### config.mk
export PLATFORM = asap7
export DESIGN_NAME = agg_acc_array_flat
export DESIGN_NICKNAME = d
export VERILOG_FILES = /design/src/rtl/agg_acc_array_if.sv /design/src/rtl/agg_acc_array.sv /design/src/flat_wrapper.sv
export SDC_FILE = /design/constraint.sdc
export NUM_CORES = 1
export LEC_CHECK = 0
export ABC_AREA = 1
export BUFFER_PORTS_ARGS = -buffer_cell BUFx2_ASAP7_75t_R
export CAP_MARGIN = 0
export CORE_ASPECT_RATIO = 1.75
export CORE_MARGIN = 1.5
export CORE_UTILIZATION = 45
export CORNER = TC
export CTS_BUF_LIST = BUFx8_ASAP7_75t_R BUFx16f_ASAP7_75t_R
export DETAILED_ROUTE_END_ITERATION = 10
export GPL_TIMING_DRIVEN = 0
export PLACE_DENSITY = 0.7
export SKIP_CTS_REPAIR_TIMING = 1
export SLEW_MARGIN = 20
export SYNTH_ARGS = -nofsm -noshare
export SYNTH_HDL_FRONTEND = slang
export SYNTH_SLANG_ARGS = --single-unit
### constraint.sdc
# times in ps, capacitances in fF
create_clock -name clk -period 525 [get_ports clk]
set_clock_uncertainty 15 [all_clocks]
set_input_delay 78.75 -clock clk [delete_from_list [all_inputs] [get_ports clk]]
set_output_delay 78.75 -clock clk [all_outputs]
set_load 1 [all_outputs]
### src/rtl/agg_acc_array_if.sv
// Beat/result handshake bundle for the per-channel group accumulator.
// The master drives beats and out_ready; the slave returns results.
interface agg_acc_array_if #(
    parameter int N     = 12,
    parameter int CH    = 4,
    parameter int LEN_W = 4
) ();
    logic              in_valid;
    logic              in_ready;
    logic [CH*N-1:0]   in_data;
    logic [LEN_W-1:0]  len;
    logic              act_en;
    logic              out_valid;
    logic              out_ready;
    logic [CH*N-1:0]   out_data;
    logic [CH-1:0]     out_sat;

    modport master (
        output in_valid, in_data, len, act_en, out_ready,
        input  in_ready, out_valid, out_data, out_sat
    );

    modport slave (
        input  in_valid, in_data, len, act_en, out_ready,
        output in_ready, out_valid, out_data, out_sat
    );
endinterface

### src/rtl/agg_acc_array.sv
// Multi-channel group accumulator: sums len+1 signed beats per channel, then
// presents a saturated (optionally ReLU-clamped) result held under backpressure.
module agg_acc_array #(
    parameter int N     = 12,
    parameter int CH    = 4,
    parameter int LEN_W = 4
) (
    input  logic             clk,
    input  logic             rst_n,
    input  logic             clear,
    agg_acc_array_if.slave   bus
);
    localparam int ACC_W = N + LEN_W;

    localparam logic [1:0] ST_IDLE = 2'd0;
    localparam logic [1:0] ST_ACC  = 2'd1;
    localparam logic [1:0] ST_OUT  = 2'd2;

    localparam logic signed [ACC_W-1:0] SAT_MAX = {{(LEN_W+1){1'b0}}, {(N-1){1'b1}}};
    localparam logic signed [ACC_W-1:0] SAT_MIN = {{(LEN_W+1){1'b1}}, {(N-1){1'b0}}};

    logic [1:0]               state_r;
    logic [LEN_W-1:0]         cnt_r;
    logic [LEN_W-1:0]         len_r;
    logic                     act_en_r;
    logic signed [ACC_W-1:0]  acc_r [CH];
    logic [CH*N-1:0]          out_data_r;
    logic [CH-1:0]            out_sat_r;
    logic                     out_valid_r;
    logic                     in_ready_r;

    logic                     accept_s;
    logic                     relu_s;
    logic                     last_s;
    logic [LEN_W-1:0]         cnt_inc_s;
    logic signed [ACC_W-1:0]  ext_s [CH];
    logic signed [ACC_W-1:0]  sum_s [CH];
    logic [CH*N-1:0]          res_data_s;
    logic [CH-1:0]            res_sat_s;

    // Returns {sat_flag, data}; a negative sum with ReLU on is zero, never a clip.
    function automatic logic [N:0] sat_relu(input logic signed [ACC_W-1:0] a,
                                            input logic relu);
        logic [N:0] r;
        if (relu && a[ACC_W-1]) begin
            r = {1'b0, {N{1'b0}}};
        end else if (a > SAT_MAX) begin
            r = {1'b1, SAT_MAX[N-1:0]};
        end else if (a < SAT_MIN) begin
            r = {1'b1, SAT_MIN[N-1:0]};
        end else begin
            r = {1'b0, a[N-1:0]};
        end
        return r;
    endfunction

    assign accept_s  = bus.in_valid & in_ready_r;
    assign cnt_inc_s = cnt_r + {{(LEN_W-1){1'b0}}, 1'b1};

    // Next accumulator value and the result it would produce if this beat ends the group.
    always_comb begin
        res_data_s = {(CH*N){1'b0}};
        res_sat_s  = {CH{1'b0}};
        if (state_r == ST_IDLE) begin
            relu_s = bus.act_en;
            last_s = (bus.len == {LEN_W{1'b0}});
        end else begin
            relu_s = act_en_r;
            last_s = (cnt_inc_s == len_r);
        end
        for (int k = 0; k < CH; k++) begin
            ext_s[k] = {{LEN_W{bus.in_data[k*N+N-1]}}, bus.in_data[k*N +: N]};
            if (state_r == ST_IDLE) begin
                sum_s[k] = ext_s[k];
            end else begin
                sum_s[k] = acc_r[k] + ext_s[k];
            end
            {res_sat_s[k], res_data_s[k*N +: N]} = sat_relu(sum_s[k], relu_s);
        end
    end

    // Group FSM; result registers are loaded on the final beat so they are stable in OUT.
    always_ff @(posedge clk or negedge rst_n) begin
        if (!rst_n) begin
            state_r     <= ST_IDLE;
            cnt_r       <= {LEN_W{1'b0}};
            len_r       <= {LEN_W{1'b0}};
            act_en_r    <= 1'b0;
            out_data_r  <= {(CH*N){1'b0}};
            out_sat_r   <= {CH{1'b0}};
            out_valid_r <= 1'b0;
            in_ready_r  <= 1'b1;
            for (int k = 0; k < CH; k++) acc_r[k] <= {ACC_W{1'b0}};
        end else if (clear) begin
            state_r     <= ST_IDLE;
            cnt_r       <= {LEN_W{1'b0}};
            len_r       <= {LEN_W{1'b0}};
            act_en_r    <= 1'b0;
            out_data_r  <= {(CH*N){1'b0}};
            out_sat_r   <= {CH{1'b0}};
            out_valid_r <= 1'b0;
            in_ready_r  <= 1'b1;
            for (int k = 0; k < CH; k++) acc_r[k] <= {ACC_W{1'b0}};
        end else begin
            case (state_r)
                ST_IDLE, ST_ACC: begin
                    if (accept_s) begin
                        acc_r <= sum_s;
                        if (state_r == ST_IDLE) begin
                            cnt_r    <= {LEN_W{1'b0}};
                            len_r    <= bus.len;
                            act_en_r <= bus.act_en;
                        end else begin
                            cnt_r    <= cnt_inc_s;
                        end
                        if (last_s) begin
                            state_r     <= ST_OUT;
                            out_valid_r <= 1'b1;
                            in_ready_r  <= 1'b0;
                            out_data_r  <= res_data_s;
                            out_sat_r   <= res_sat_s;
                        end else begin
                            state_r     <= ST_ACC;
                        end
                    end
                end
                ST_OUT: begin
                    if (bus.out_ready) begin
                        state_r     <= ST_IDLE;
                        out_valid_r <= 1'b0;
                        in_ready_r  <= 1'b1;
                        out_data_r  <= {(CH*N){1'b0}};
                        out_sat_r   <= {CH{1'b0}};
                    end
                end
                default: begin
                    state_r     <= ST_IDLE;
                    out_valid_r <= 1'b0;
                    in_ready_r  <= 1'b1;
                    out_data_r  <= {(CH*N){1'b0}};
                    out_sat_r   <= {CH{1'b0}};
                end
            endcase
        end
    end

    assign bus.in_ready  = in_ready_r;
    assign bus.out_valid = out_valid_r;
    assign bus.out_data  = out_data_r;
    assign bus.out_sat   = out_sat_r;
endmodule

### src/flat_wrapper.sv
// flat-port wrapper written by rule: the top's interface ports become plain ports
module agg_acc_array_flat 
#(
    parameter int N     = 12,
    parameter int CH    = 4,
    parameter int LEN_W = 4
)
  (clk, rst_n, clear, bus_in_valid, bus_in_data, bus_len, bus_act_en, bus_out_ready, bus_in_ready, bus_out_valid, bus_out_data, bus_out_sat);
  agg_acc_array_if #(.N(N), .CH(CH), .LEN_W(LEN_W)) bus_i ();
  input  logic clk;
  input  logic rst_n;
  input  logic clear;
  input wire logic [$bits(bus_i.in_valid)-1:0] bus_in_valid;
  input wire logic [$bits(bus_i.in_data)-1:0] bus_in_data;
  input wire logic [$bits(bus_i.len)-1:0] bus_len;
  input wire logic [$bits(bus_i.act_en)-1:0] bus_act_en;
  input wire logic [$bits(bus_i.out_ready)-1:0] bus_out_ready;
  output wire logic [$bits(bus_i.in_ready)-1:0] bus_in_ready;
  output wire logic [$bits(bus_i.out_valid)-1:0] bus_out_valid;
  output wire logic [$bits(bus_i.out_data)-1:0] bus_out_data;
  output wire logic [$bits(bus_i.out_sat)-1:0] bus_out_sat;
  assign bus_i.in_valid = bus_in_valid;
  assign bus_i.in_data = bus_in_data;
  assign bus_i.len = bus_len;
  assign bus_i.act_en = bus_act_en;
  assign bus_i.out_ready = bus_out_ready;
  assign bus_in_ready = bus_i.in_ready;
  assign bus_out_valid = bus_i.out_valid;
  assign bus_out_data = bus_i.out_data;
  assign bus_out_sat = bus_i.out_sat;
  agg_acc_array #(.N(N), .CH(CH), .LEN_W(LEN_W)) u_core (.clk(clk), .rst_n(rst_n), .clear(clear), .bus(bus_i));
endmodule
==> impl_summary.log, run 1 <==
INFO  metric drt_iter0_drc = 125
INFO  metric drive_gt1_frac = 0.218
INFO  metric worst_path_max_delay_cell = DFFASRHQNx1
INFO  metric maxSlewHeadroom = 0.685
INFO  metric row_count = between 90 and 100
INFO  metric finalSetupViolCount = 0
INFO  metric i_o_pins = about 110
INFO  metric timing_worst_setup_path_type = flop to flop
INFO  metric num_vias = about 12000
INFO  metric worst_ir_drop_vdd = about 0.0032 V
INFO  metric critical_path_cell_sequence = AND2x4 -> INVx1 -> AND4x1 -> NAND2x1 -> OA21x2 -> NOR2x1 -> INVx1 -> AOI21x1 -> INVx2 -> OAI21x1
INFO  metric groute.usage.overall = 0.0937
INFO  metric post_drt_wl_per_cell = between 2 and 2.5 µm
INFO  metric place_area = around 190 µm²
INFO  metric cts.sinks = between 100 and 150
INFO  metric totalWireLength = approximately 3.8 mm
INFO  metric synthArstFlopShare = 1.00
INFO  metric tritoncts = done
INFO  metric tightest_slew = roughly 100 ps
INFO  metric total_number_of_yosys_warnings = 1
INFO  metric start_util = 0.455
INFO  metric most_common_library_cell_in_the_layout_ignoring_fill_and_taps = INVx1
INFO  metric first_pass_iters = 4
INFO  metric coreArea = between 300 and 400 µm²
INFO  metric layout.cell_area.non_filler = between 150 and 200 µm²
INFO  metric grt_start_max_net_pins = between 50 and 60
INFO  metric portion_of_the_post_synthesis_area_used_by_sequential_elements = 0.290
INFO  metric hold_path.class = primary input to asynchronous set/reset pin
INFO  metric critical_path_arrival = around 500 ps
INFO  metric worst_path_required_time = around 570 ps
INFO  metric start_kind = flop
INFO  metric critical_path.endpoint_type = flop
INFO  metric post_synth.cell_area_avg = between 0.1 and 0.15 µm²
INFO  metric static-leakage-power = 141 nW
INFO  metric most_frequent_cells_in_the_layout = INVx1 (240), NAND2x1 (193), OAI21x1 (165), BUFx2 (140)
INFO  metric pwr_per_cell_area = 7030 mW/mm²
INFO  metric dp.final_hpwl = 3.09 mm
INFO  metric clockBufferDepth = 2
INFO  metric ys_ff_latch = roughly 130
INFO  metric grt_overflow_total = 0
INFO  metric setup_total_negative_slack = 0 ps
INFO  metric critical_path.most_common_cell = INVx1
INFO  metric fmax = 2170 MHz
INFO  metric ctsRootBufferMaster = BUFx8
INFO  metric die_area = between 500 and 600 µm²
INFO  metric htree_num_levels = 4
INFO  metric maxCapViolations = 0
INFO  metric final_net_count = 1690
INFO  metric grt_pass1_wl = ~6 mm
INFO  metric synth_cell_type_count = 39
INFO  metric remaining_drc_errors = 0
INFO  metric number_of_cell_instances_on_the_worst_register_to_register_path = 10
INFO  metric drt-m2-wl = between 1 and 1.5 mm
INFO  metric yosys_most_used_dff = DFFASRHQNx1
INFO  metric chipHeight = approximately 29 µm
INFO  metric outcome = finished clean
INFO  metric netlist_instances = between 1000 and 1500
INFO  metric via_per_inst = roughly 6.7
INFO  metric crit_path_max_fanout = 9
INFO  metric netlist_area = roughly 170 µm²
INFO  metric worst_setup_hold_path_clk_slew = roughly 13 ps
INFO  metric antenna_violating_nets_post_route = 0
INFO  metric flow.area_growth_from_synthesis = 15.6%
INFO  metric rsz_0062_raised_after_global_routing = no
INFO  metric gp_congestion = between 0.5 and 0.6
INFO  metric wl_m4 = around 310 µm
INFO  metric final.min_clock_period = roughly 460 ps
INFO  metric dr_wl_m3 = roughly 2.0 mm
INFO  metric clk_latency = a little over 80 ps
INFO  metric crit_path_max_incr_delay = ~67 ps
INFO  metric hold_violations = 0
INFO  metric fin_crit_sh = 0.876
INFO  metric antenna_diode_count = 0
INFO  metric number_of_buffers_inserted_during_clock_tree_synthesis = 17
INFO  metric timing_max_transition_violations_final = 0
INFO  metric fp.dieW = ~18 µm
INFO  metric buffer_ports.inserted = around 110
INFO  metric holdWs = ~7.6 ps
INFO  metric first_global_vias = around 12000
cell families after synthesis:
| logic type | share of synthesized area |
|---|---|
| and+or+nand+nor | 0.215 |
| xor gates and xnor gates | 0.0951 |
| AOI/OAI and AO/OA | 0.297 |
| buffers and inverters | 0.0973 |
| adders and majority gates | 0.00485 |
| DFF | 0.290 |
| other | 0.000260 |
report_power, final:
part / switching (mW) / internal, mW
Combinational: 0.436 / 0.275
Sequential: 0.0324 / 0.245
Clock: 0.144 / 0.235
Total: 0.612 / 0.755
metal layers:
metal / part of all wire / track usage / vias up
M6: 0 / 0 / 0
M3: 0.53 / 0.202 / 551
M2: 0.35 / 0.198 / 6809
M5: 0.038 / 0.0308 / 2
M4: 0.082 / 0.0229 / 92
M1: - / - / 4778
M7: 0 / 0 / -
worst max-delay path: cells and delay by family, from the launching register on:
| family | cells | cell delay, ps |
|---|---|---|
| compound gates | 3 | 94 |
| buf+inv | 3 | 125 |
| flops | 1 | 67 |
| simple gates | 4 | 123 |
path summary, 6_finish.rpt:
kind / from / endpoint / slack (ps)
max: u_core.state_r[1]$_DFFE_PN0P_ / u_core.bus.out_data[16]$_DFFE_PN0P_ / 65
min: rst_n / u_core.acc_r[24]$_DFFE_PN0P_ / 8
max reg2reg: u_core.state_r[1]$_DFFE_PN0P_ / u_core.bus.out_data[16]$_DFFE_PN0P_ / 65
min reg2reg: u_core.bus.in_ready$_DFFE_PN1P_ / u_core.bus.in_ready$_DFFE_PN1P_ / 46
max in group asynchronous: rst_n / u_core.bus.in_ready$_DFFE_PN1P_ / 373
min in group clk: bus_out_ready / u_core.state_r[1]$_DFFE_PN0P_ / 11
sequential cells by signal, summed over array words and instances (netlist names):
name,count
u_core.acc_r,64
u_core.cnt_r,4
u_core.bus.out_valid,1
u_core.len_r,4
u_core.act_en_r,1
u_core.state_r,2
u_core.bus.in_ready,1
u_core.bus.out_sat,4
u_core.bus.out_data,48
Yosys cell counts (8+ instances only):
cell / instances / area, µm²
AO21x1: 56 / 4.90
AOI21x1: 97 / 11.3
NAND2x1: 193 / 16.9
BUFx2: 34 / 2.48
AO22x1: 62 / 8.14
OAI21x1: 165 / 19.2
DFFASRHQNx1: 129 / 48.9
NAND2x2: 8 / 1.17
AO32x1: 20 / 2.33
XNOR2x2: 36 / 5.77
OA21x2: 20 / 2.04
XOR2x2: 54 / 8.66
INVx2: 12 / 0.700
AND3x1: 33 / 2.89
AND2x2: 22 / 1.92
OAI22x1: 8 / 1.17
INVx1: 238 / 10.4
NOR2x1: 119 / 10.4
BUFx3: 9 / 0.787
stage by stage:
step                      worst slack [ps]  power (mW)  instances   util
after global placement                43.5       0.984       1794  0.506
final                                 65.2        1.37       1828  0.526
after global routing                  44.0        1.42       1828  0.526
after detailed placement              40.8       0.993       1796  0.508
after CTS                             65.3        1.37       1827  0.526
after floorplan                        103       0.883       1500      -
final cells by class:
| class | instances | area (µm²) |
|---|---|---|
| Clock buffer | 19 | 5.66 |
| Sequential cell | 129 | 48.9 |
| Fill cell | 2062 | 175 |
| Inverter | 253 | 11.3 |
| Multi-Input combinational cell | 935 | 103 |
| Timing Repair Buffer | 109 | 8.72 |
| Clock inverter | 12 | 0.831 |
| Buffer | 54 | 5.04 |
| Tie cell | 129 | 5.64 |
| Tap cell | 188 | 5.48 |
No activity file was read; power rests on OpenSTA's default activity.
==> run 2, diff against run 1 <==
==> constraint.sdc (replaced) <==
# times in ps, capacitances in fF
create_clock -name clk -period 480 [get_ports clk]
set_clock_uncertainty 15 [all_clocks]
set_input_delay 72 -clock clk [delete_from_list [all_inputs] [get_ports clk]]
set_output_delay 72 -clock clk [all_outputs]
set_load 1 [all_outputs]
==> run 2 against run 1 <==
Final cell count grew 0.22%; largest power group unchanged; critical endpoint unchanged; first-iteration DRC count up 0.80%; non-clock buffer count rose by 4.
==> impl_summary.log, run 2 (synthesis gave the netlist of run 1 again) <==
INFO  metric outcome = finished clean
INFO  metric clk_latency = 83 ps (about the same)
INFO  metric r2r-start = u_core.state_r[1]$_DFFE_PN0P_
INFO  metric crit_path_max_incr_delay = 67 ps (about the same)
INFO  metric finish.cell_count_without_fillers = 1832 (+0.22%)
INFO  metric buffer_ports.inserted = 106 (unchanged)
INFO  metric worst_ir_drop_vdd = 0.00350 V (+9.3%)
INFO  metric multi_input_area = 103 µm² (unchanged)
INFO  metric grt_pass1_wl = 5.97 mm (unchanged)
INFO  metric cts.sinks = 129 (unchanged)
INFO  metric holdPathStages = 3
INFO  metric static-leakage-power = 142 nW (+0.29%)
INFO  metric row_count = 94 (unchanged)
INFO  metric finalPower = 1.50 mW (+9.4%)
INFO  metric fmax = 2180 MHz (about the same)
INFO  metric dp.final_hpwl = 3.09 mm (unchanged)
INFO  metric most_common_library_cell_in_the_layout_ignoring_fill_and_taps = INVx1
INFO  metric maxSlewHeadroom = 0.687 (+0.00246)
INFO  metric number_of_buffers_inserted_during_clock_tree_synthesis = 17 (unchanged)
INFO  metric final.min_clock_period = 459 ps (-0.419 ps)
INFO  metric die_area = 504 µm² (unchanged)
INFO  metric worst_path_max_delay_cell = DFFASRHQNx1
INFO  metric placed_cells = 1796 (unchanged)
INFO  metric timing_worst_setup_path_type = flop to flop
INFO  metric tightest_slew = 100 ps (-0.788 ps)
INFO  metric clockBufferDepth = 2 (unchanged)
INFO  metric cp-startpoint = u_core.state_r[1]$_DFFE_PN0P_
INFO  metric ff_latch_area = 48.9 µm² (unchanged)
INFO  metric hold_path.class = primary input to flop
INFO  metric start_kind = flop
INFO  metric start_util = 0.455 (unchanged)
INFO  metric place_area = 188 µm² (unchanged)
INFO  metric fp.dieW = 17.6 µm (unchanged)
INFO  metric pwr_per_cell_area = 7670 mW/mm² (+9.2%)
INFO  metric chipHeight = 28.6 µm (unchanged)
INFO  metric fin_crit_sh = 0.957 (+0.0812)
INFO  metric final_net_count = 1694 (+0.24%)
INFO  metric critical_path.endpoint_type = flop
INFO  metric post_drt_wl_per_cell = 2.10 µm (about the same)
INFO  metric largest_register_ffs = 64 (unchanged)
INFO  metric flow.area_growth_from_synthesis = 15.8%
INFO  metric number_of_cell_instances_on_the_worst_register_to_register_path = 10 (unchanged)
INFO  metric coreArea = 370 µm² (unchanged)
INFO  metric crit-reg2reg-capture = u_core.bus.out_data[16]$_DFFE_PN0P_
INFO  metric layout.cell_area.non_filler = 195 µm² (+0.16%)
INFO  metric crit_path_max_fanout = 9 (unchanged)
INFO  metric gp_congestion = 0.585 (unchanged)
INFO  metric totalWireLength = 3.85 mm (+0.18%)
INFO  metric ctsRootBufferMaster = BUFx8
INFO  metric groute.usage.overall = 0.0937 (unchanged)
INFO  metric via_per_inst = 6.72 (+0.35%)
INFO  metric first_global_vias = 11600 (unchanged)
INFO  metric critical_path_cell_sequence = AND2x4 -> INVx1 -> AND4x1 -> NAND2x1 -> OA21x2 -> NOR2x1 -> INVx1 -> AOI21x1 -> INVx2 -> OAI21x1
INFO  metric i_o_pins = 112 (unchanged)
INFO  metric drive_gt1_frac = 0.220 (+0.00190)
INFO  metric worst_setup_hold_path_clk_slew = 13 ps (about the same)
INFO  metric first_pass_iters = 6 (+2)
INFO  metric n_fill_cell = 2064 (+0.097%)
INFO  metric drt_iter0_drc = 126 (+0.80%)
INFO  metric timing_max_transition_violations_final = 0 (unchanged)
INFO  metric setup_total_negative_slack = 0 ps (unchanged)
INFO  metric htree_num_levels = 4 (unchanged)
INFO  metric holdWs = 10.0 ps (+2.38 ps)
INFO  metric antenna_violating_nets_post_route = 0 (unchanged)
INFO  metric hold_violations = 0 (unchanged)
INFO  metric num_vias = 12300 (+0.57%)
INFO  metric grt_overflow_total = 0 (unchanged)
INFO  metric critical_path.most_common_cell = INVx1
INFO  metric crit_buf_inv = 3 (unchanged)
INFO  metric tritoncts = done
INFO  metric hold_end = u_core.len_r[2]$_DFFE_PN0P_
INFO  metric maxCapViolations = 0 (unchanged)
INFO  metric antenna_diode_count = 0 (unchanged)
INFO  metric grt_start_max_net_pins = 54 (unchanged)
INFO  metric critical_path_arrival = 502 ps (about the same)
INFO  metric worst_hold_startpoint = bus_len[2]
INFO  metric worst_path_required_time = 522 ps (-45 ps)
INFO  metric critical_path_depth = 10 (unchanged)
INFO  metric largest_register = u_core.acc_r
INFO  metric critical_path.top_delay_family = buffers and inverters
INFO  metric finalSetupViolCount = 0 (unchanged)
INFO  metric setup.reg_to_reg.worst_slack = 21 ps (-45 ps)
INFO  metric most_frequent_cells_in_the_layout = INVx1 (240), NAND2x1 (193), OAI21x1 (165), BUFx2 (143)
INFO  metric remaining_drc_errors = 0 (unchanged)
## run 2: power breakdown
part / internal, mW / switching (mW)
Sequential: 0.268 / 0.0354
Combinational: 0.301 / 0.477
Clock: 0.257 / 0.157
## run 2: worst max-delay path by stage
| stage | to | slack, ps |
|---|---|---|
| global placement | u_core.bus.out_data[42]$_DFFE_PN0P_ | 5 |
| finish | u_core.bus.out_data[16]$_DFFE_PN0P_ | 21 |
| detailed placement | u_core.bus.out_data[42]$_DFFE_PN0P_ | 3 |
| floorplan | u_core.bus.out_data[40]$_DFFE_PN0P_ | 62 |
| CTS | u_core.bus.out_data[42]$_DFFE_PN0P_ | 20 |
| global route | u_core.bus.out_data[42]$_DFFE_PN0P_ | -0.3 |
## run 2: cell type report
class                           instances  area share
Clock buffer                           19      0.0290
Tie cell                              129      0.0289
Buffer                                 54      0.0259
Sequential cell                       129       0.251
Multi-Input combinational cell        935       0.528
Tap cell                              188      0.0281
Inverter                              253      0.0582
Clock inverter                         12     0.00426
Timing Repair Buffer                  113      0.0463
## run 2: per-stage QoR
step	utilization	setup slack (ps)
2_1_floorplan	-	62.3
3_3_place_gp	0.506	5.30
3_5_place_dp	0.508	2.58
4_1_cts	0.526	20.3
5_1_grt	0.527	-0.316
6_report	0.527	20.6
## run 2: worst min-delay path: stages
cell and delay, ps:
BUFx2 16, AND3x1 16, AO21x1 18
## run 2: metal layers
layer / track usage / wire (µm) / up-vias
M5: 0.0308 / 145 / 2
M1: - / - / 4786
M6: 0 / 0 / 0
M4: 0.0229 / 324 / 97
M3: 0.202 / 2040 / 591
M2: 0.198 / 1340 / 6826
M7: 0 / 0 / -
==> run 3, diff against run 2 <==
==> constraint.sdc (replaced) <==
# times in ps, capacitances in fF
create_clock -name clk -period 480 [get_ports clk]
set_clock_uncertainty 15 [all_clocks]
set_input_delay 24 -clock clk [delete_from_list [all_inputs] [get_ports clk]]
set_output_delay 24 -clock clk [all_outputs]
set_load 1 [all_outputs]
==> run 3 against run 2 <==
Register-to-register slack about the same; sequential share of layout area down 0.70 points; routed wire length up 1.0%; count of clock-buffer cells in the layout unchanged; worst hold slack worse by 9.4 ps; setup slack worse by 1.1 ps.
==> impl_summary.log, run 3 (synthesis gave the netlist of run 1 again) <==
INFO  metric outcome = finished clean
INFO  metric timing_max_transition_violations_final = 0 (unchanged)
INFO  metric i_o_pins = 112 (unchanged)
INFO  metric critical_path.endpoint_type = flop
INFO  metric groute.usage.overall = 0.0937 (unchanged)
INFO  metric grt_start_max_net_pins = 54 (unchanged)
INFO  metric tritoncts = done
INFO  metric largest_register_ffs = 64 (unchanged)
INFO  metric worst_path_max_delay_cell = DFFASRHQNx1
INFO  metric final.min_clock_period = 460 ps (+1.05 ps)
INFO  metric sw_ratio = 0.446 (-0.00141)
INFO  metric row_count = 94 (unchanged)
INFO  metric buffer_ports.inserted = 106 (unchanged)
INFO  metric drt_iter0_drc = 149 (+18%)
INFO  metric num_vias = 12600 (+2.6%)
INFO  metric via_per_inst = 6.61 (-1.6%)
INFO  metric worst_ir_drop_vdd = 0.00350 V (about the same)
INFO  metric die_area = 504 µm² (unchanged)
INFO  metric grt_pass1_wl = 5.97 mm (unchanged)
INFO  metric critical_path_arrival = 502 ps (about the same)
INFO  metric hold_violations = 0 (unchanged)
INFO  metric number_of_buffers_inserted_during_clock_tree_synthesis = 17 (unchanged)
INFO  metric power.share.clock = 0.274 (-0.003)
INFO  metric crit_path_max_incr_delay = 67 ps (about the same)
INFO  metric maxCapViolations = 0 (unchanged)
INFO  metric worst_path_required_time = 522 ps (about the same)
INFO  metric critical_path_cell_sequence = AND2x4 -> INVx1 -> AND4x1 -> NAND2x1 -> OA21x2 -> NOR2x1 -> INVx1 -> AOI21x1 -> INVx2 -> OAI21x1
INFO  metric cts.sinks = 129 (unchanged)
INFO  metric first_global_vias = 11600 (unchanged)
INFO  metric maxSlewHeadroom = 0.459 (-0.228)
INFO  metric start_util = 0.455 (unchanged)
INFO  metric critical_path.most_common_cell = INVx1
INFO  metric largest_register = u_core.acc_r
INFO  metric gp_congestion = 0.585 (unchanged)
INFO  metric pwr_per_cell_area = 7520 mW/mm² (-2.0%)
INFO  metric clk_latency = 82 ps (about the same)
INFO  metric flow.area_growth_from_synthesis = 19.1%
INFO  metric coreArea = 370 µm² (unchanged)
INFO  metric first_pass_iters = 4 (-2)
INFO  metric p_comb_frac = 0.524 (+0.004)
INFO  metric sequential_share_of_power = 0.201 (-0.002)
INFO  metric remaining_drc_errors = 0 (unchanged)
INFO  metric totalWireLength = 3.89 mm (+1.0%)
INFO  metric static-leakage-power = 147 nW (+4.0%)
INFO  metric ctsRootBufferMaster = BUFx8
INFO  metric holdWs = 0.621 ps (-9.38 ps)
INFO  metric final_net_count = 1771 (+4.5%)
INFO  metric crit_path_max_fanout = 9 (unchanged)
INFO  metric fin_crit_sh = 0.959 (+0.00219)
INFO  metric timing_worst_setup_path_type = flop to flop
INFO  metric internal_power = 835 µW (+1.1%)
INFO  metric most_common_library_cell_in_the_layout_ignoring_fill_and_taps = INVx1
INFO  metric fmax = 2170 MHz (-0.23%)
INFO  metric most_frequent_cells_in_the_layout = INVx1 (240), BUFx2 (220), NAND2x1 (193), OAI21x1 (165)
INFO  metric antenna_diode_count = 0 (unchanged)
INFO  metric clockBufferDepth = 2 (unchanged)
INFO  metric htree_num_levels = 4 (unchanged)
INFO  metric fp.dieW = 17.6 µm (unchanged)
INFO  metric dp_slack = 20.8 ps (+18.2 ps)
INFO  metric chipHeight = 28.6 µm (unchanged)
INFO  metric finalSetupViolCount = 0 (unchanged)
INFO  metric setup_ws = 19.5 ps (-1.05 ps)
INFO  metric post_drt_wl_per_cell = 2.04 µm (-3.0%)
INFO  metric dp.final_hpwl = 3.09 mm (unchanged)
INFO  metric p_switching = 673 µW (+0.51%)
INFO  metric antenna_violating_nets_post_route = 0 (unchanged)
INFO  metric start_kind = flop
INFO  metric worst_setup_hold_path_clk_slew = 13 ps (about the same)
INFO  metric grt_overflow_total = 0 (unchanged)
INFO  metric hold_path.class = primary input to asynchronous set/reset pin
INFO  metric drive_gt1_frac = 0.255 (+0.0349)
INFO  metric tightest_slew = 173 ps (+73.0 ps)
## run 3: changes by cell type in the layout (fill, tap and decap cells not counted)
cell / delta
BUFx2: +77
## run 3: stage by stage
stage | utilization | instance area, µm² | total power [mW] | std cells | TNS (ps)
floorplan | - | 174 | 0.965 | 1500 | 0
global placement | 0.506 | 187 | 1.08 | 1794 | 0
detailed placement | 0.508 | 188 | 1.09 | 1796 | 0
CTS | 0.526 | 195 | 1.50 | 1827 | 0
global route | 0.542 | 201 | 1.57 | 1909 | -3.59
finish | 0.542 | 201 | 1.51 | 1909 | 0
## run 3: power by group through the flow
| stage | sequential [mW] | combinational [mW] | clock [mW] |
|---|---|---|---|
| 2_1_floorplan | 0.303 | 0.662 | 0 |
| 3_3_place_gp | 0.307 | 0.769 | 0 |
| 3_5_place_dp | 0.307 | 0.778 | 0 |
| 4_1_cts | 0.304 | 0.781 | 0.419 |
| 5_1_grt | 0.306 | 0.831 | 0.430 |
| 6_report | 0.304 | 0.791 | 0.414 |
## run 3: area by class of cell
class                   count  area [µm²]
fillers                  2071         169
multi-input cells         935         103
flip-flops and latches    129        48.9
repair buffers            190        14.6
inverters                 253        11.3
clock buffers              19        5.66
tie cells                 129        5.64
well taps                 188        5.48
plain buffers              54        5.04
clock inverters            12       0.831
## run 3: final timing paths
kind	start	endpoint	slack, ps	depth (start not counted)
max in group asynchronous	rst_n	u_core.bus.out_sat[1]$_DFFE_PN0P_	369	5
min	rst_n	u_core.bus.out_data[27]$_DFFE_PN0P_	0.6	5
min reg2reg	u_core.bus.in_ready$_DFFE_PN1P_	u_core.bus.in_ready$_DFFE_PN1P_	46	1
max	u_core.state_r[1]$_DFFE_PN0P_	u_core.bus.out_data[15]$_DFFE_PN0P_	20	10
min in group clk	bus_in_data[37]	u_core.bus.out_data[37]$_DFFE_PN0P_	3	5
max reg2reg	u_core.state_r[1]$_DFFE_PN0P_	u_core.bus.out_data[15]$_DFFE_PN0P_	20	10
## run 3: metal layers
layer,wire (µm),up-vias,global-route usage
M1,-,4940,-
M3,2080,572,0.202
M7,0,-,0
M4,300,95,0.0229
M5,138,0,0.0308
M2,1360,7009,0.198
M6,0,0,0
## run 3: critical path, delay by kind of cell (launching register included)
kind                   cells  cell delay, ps
and+or+nand+nor            4             123
buffers and inverters      3             126
AOI/OAI and AO/OA          3              94
DFF                        1              67
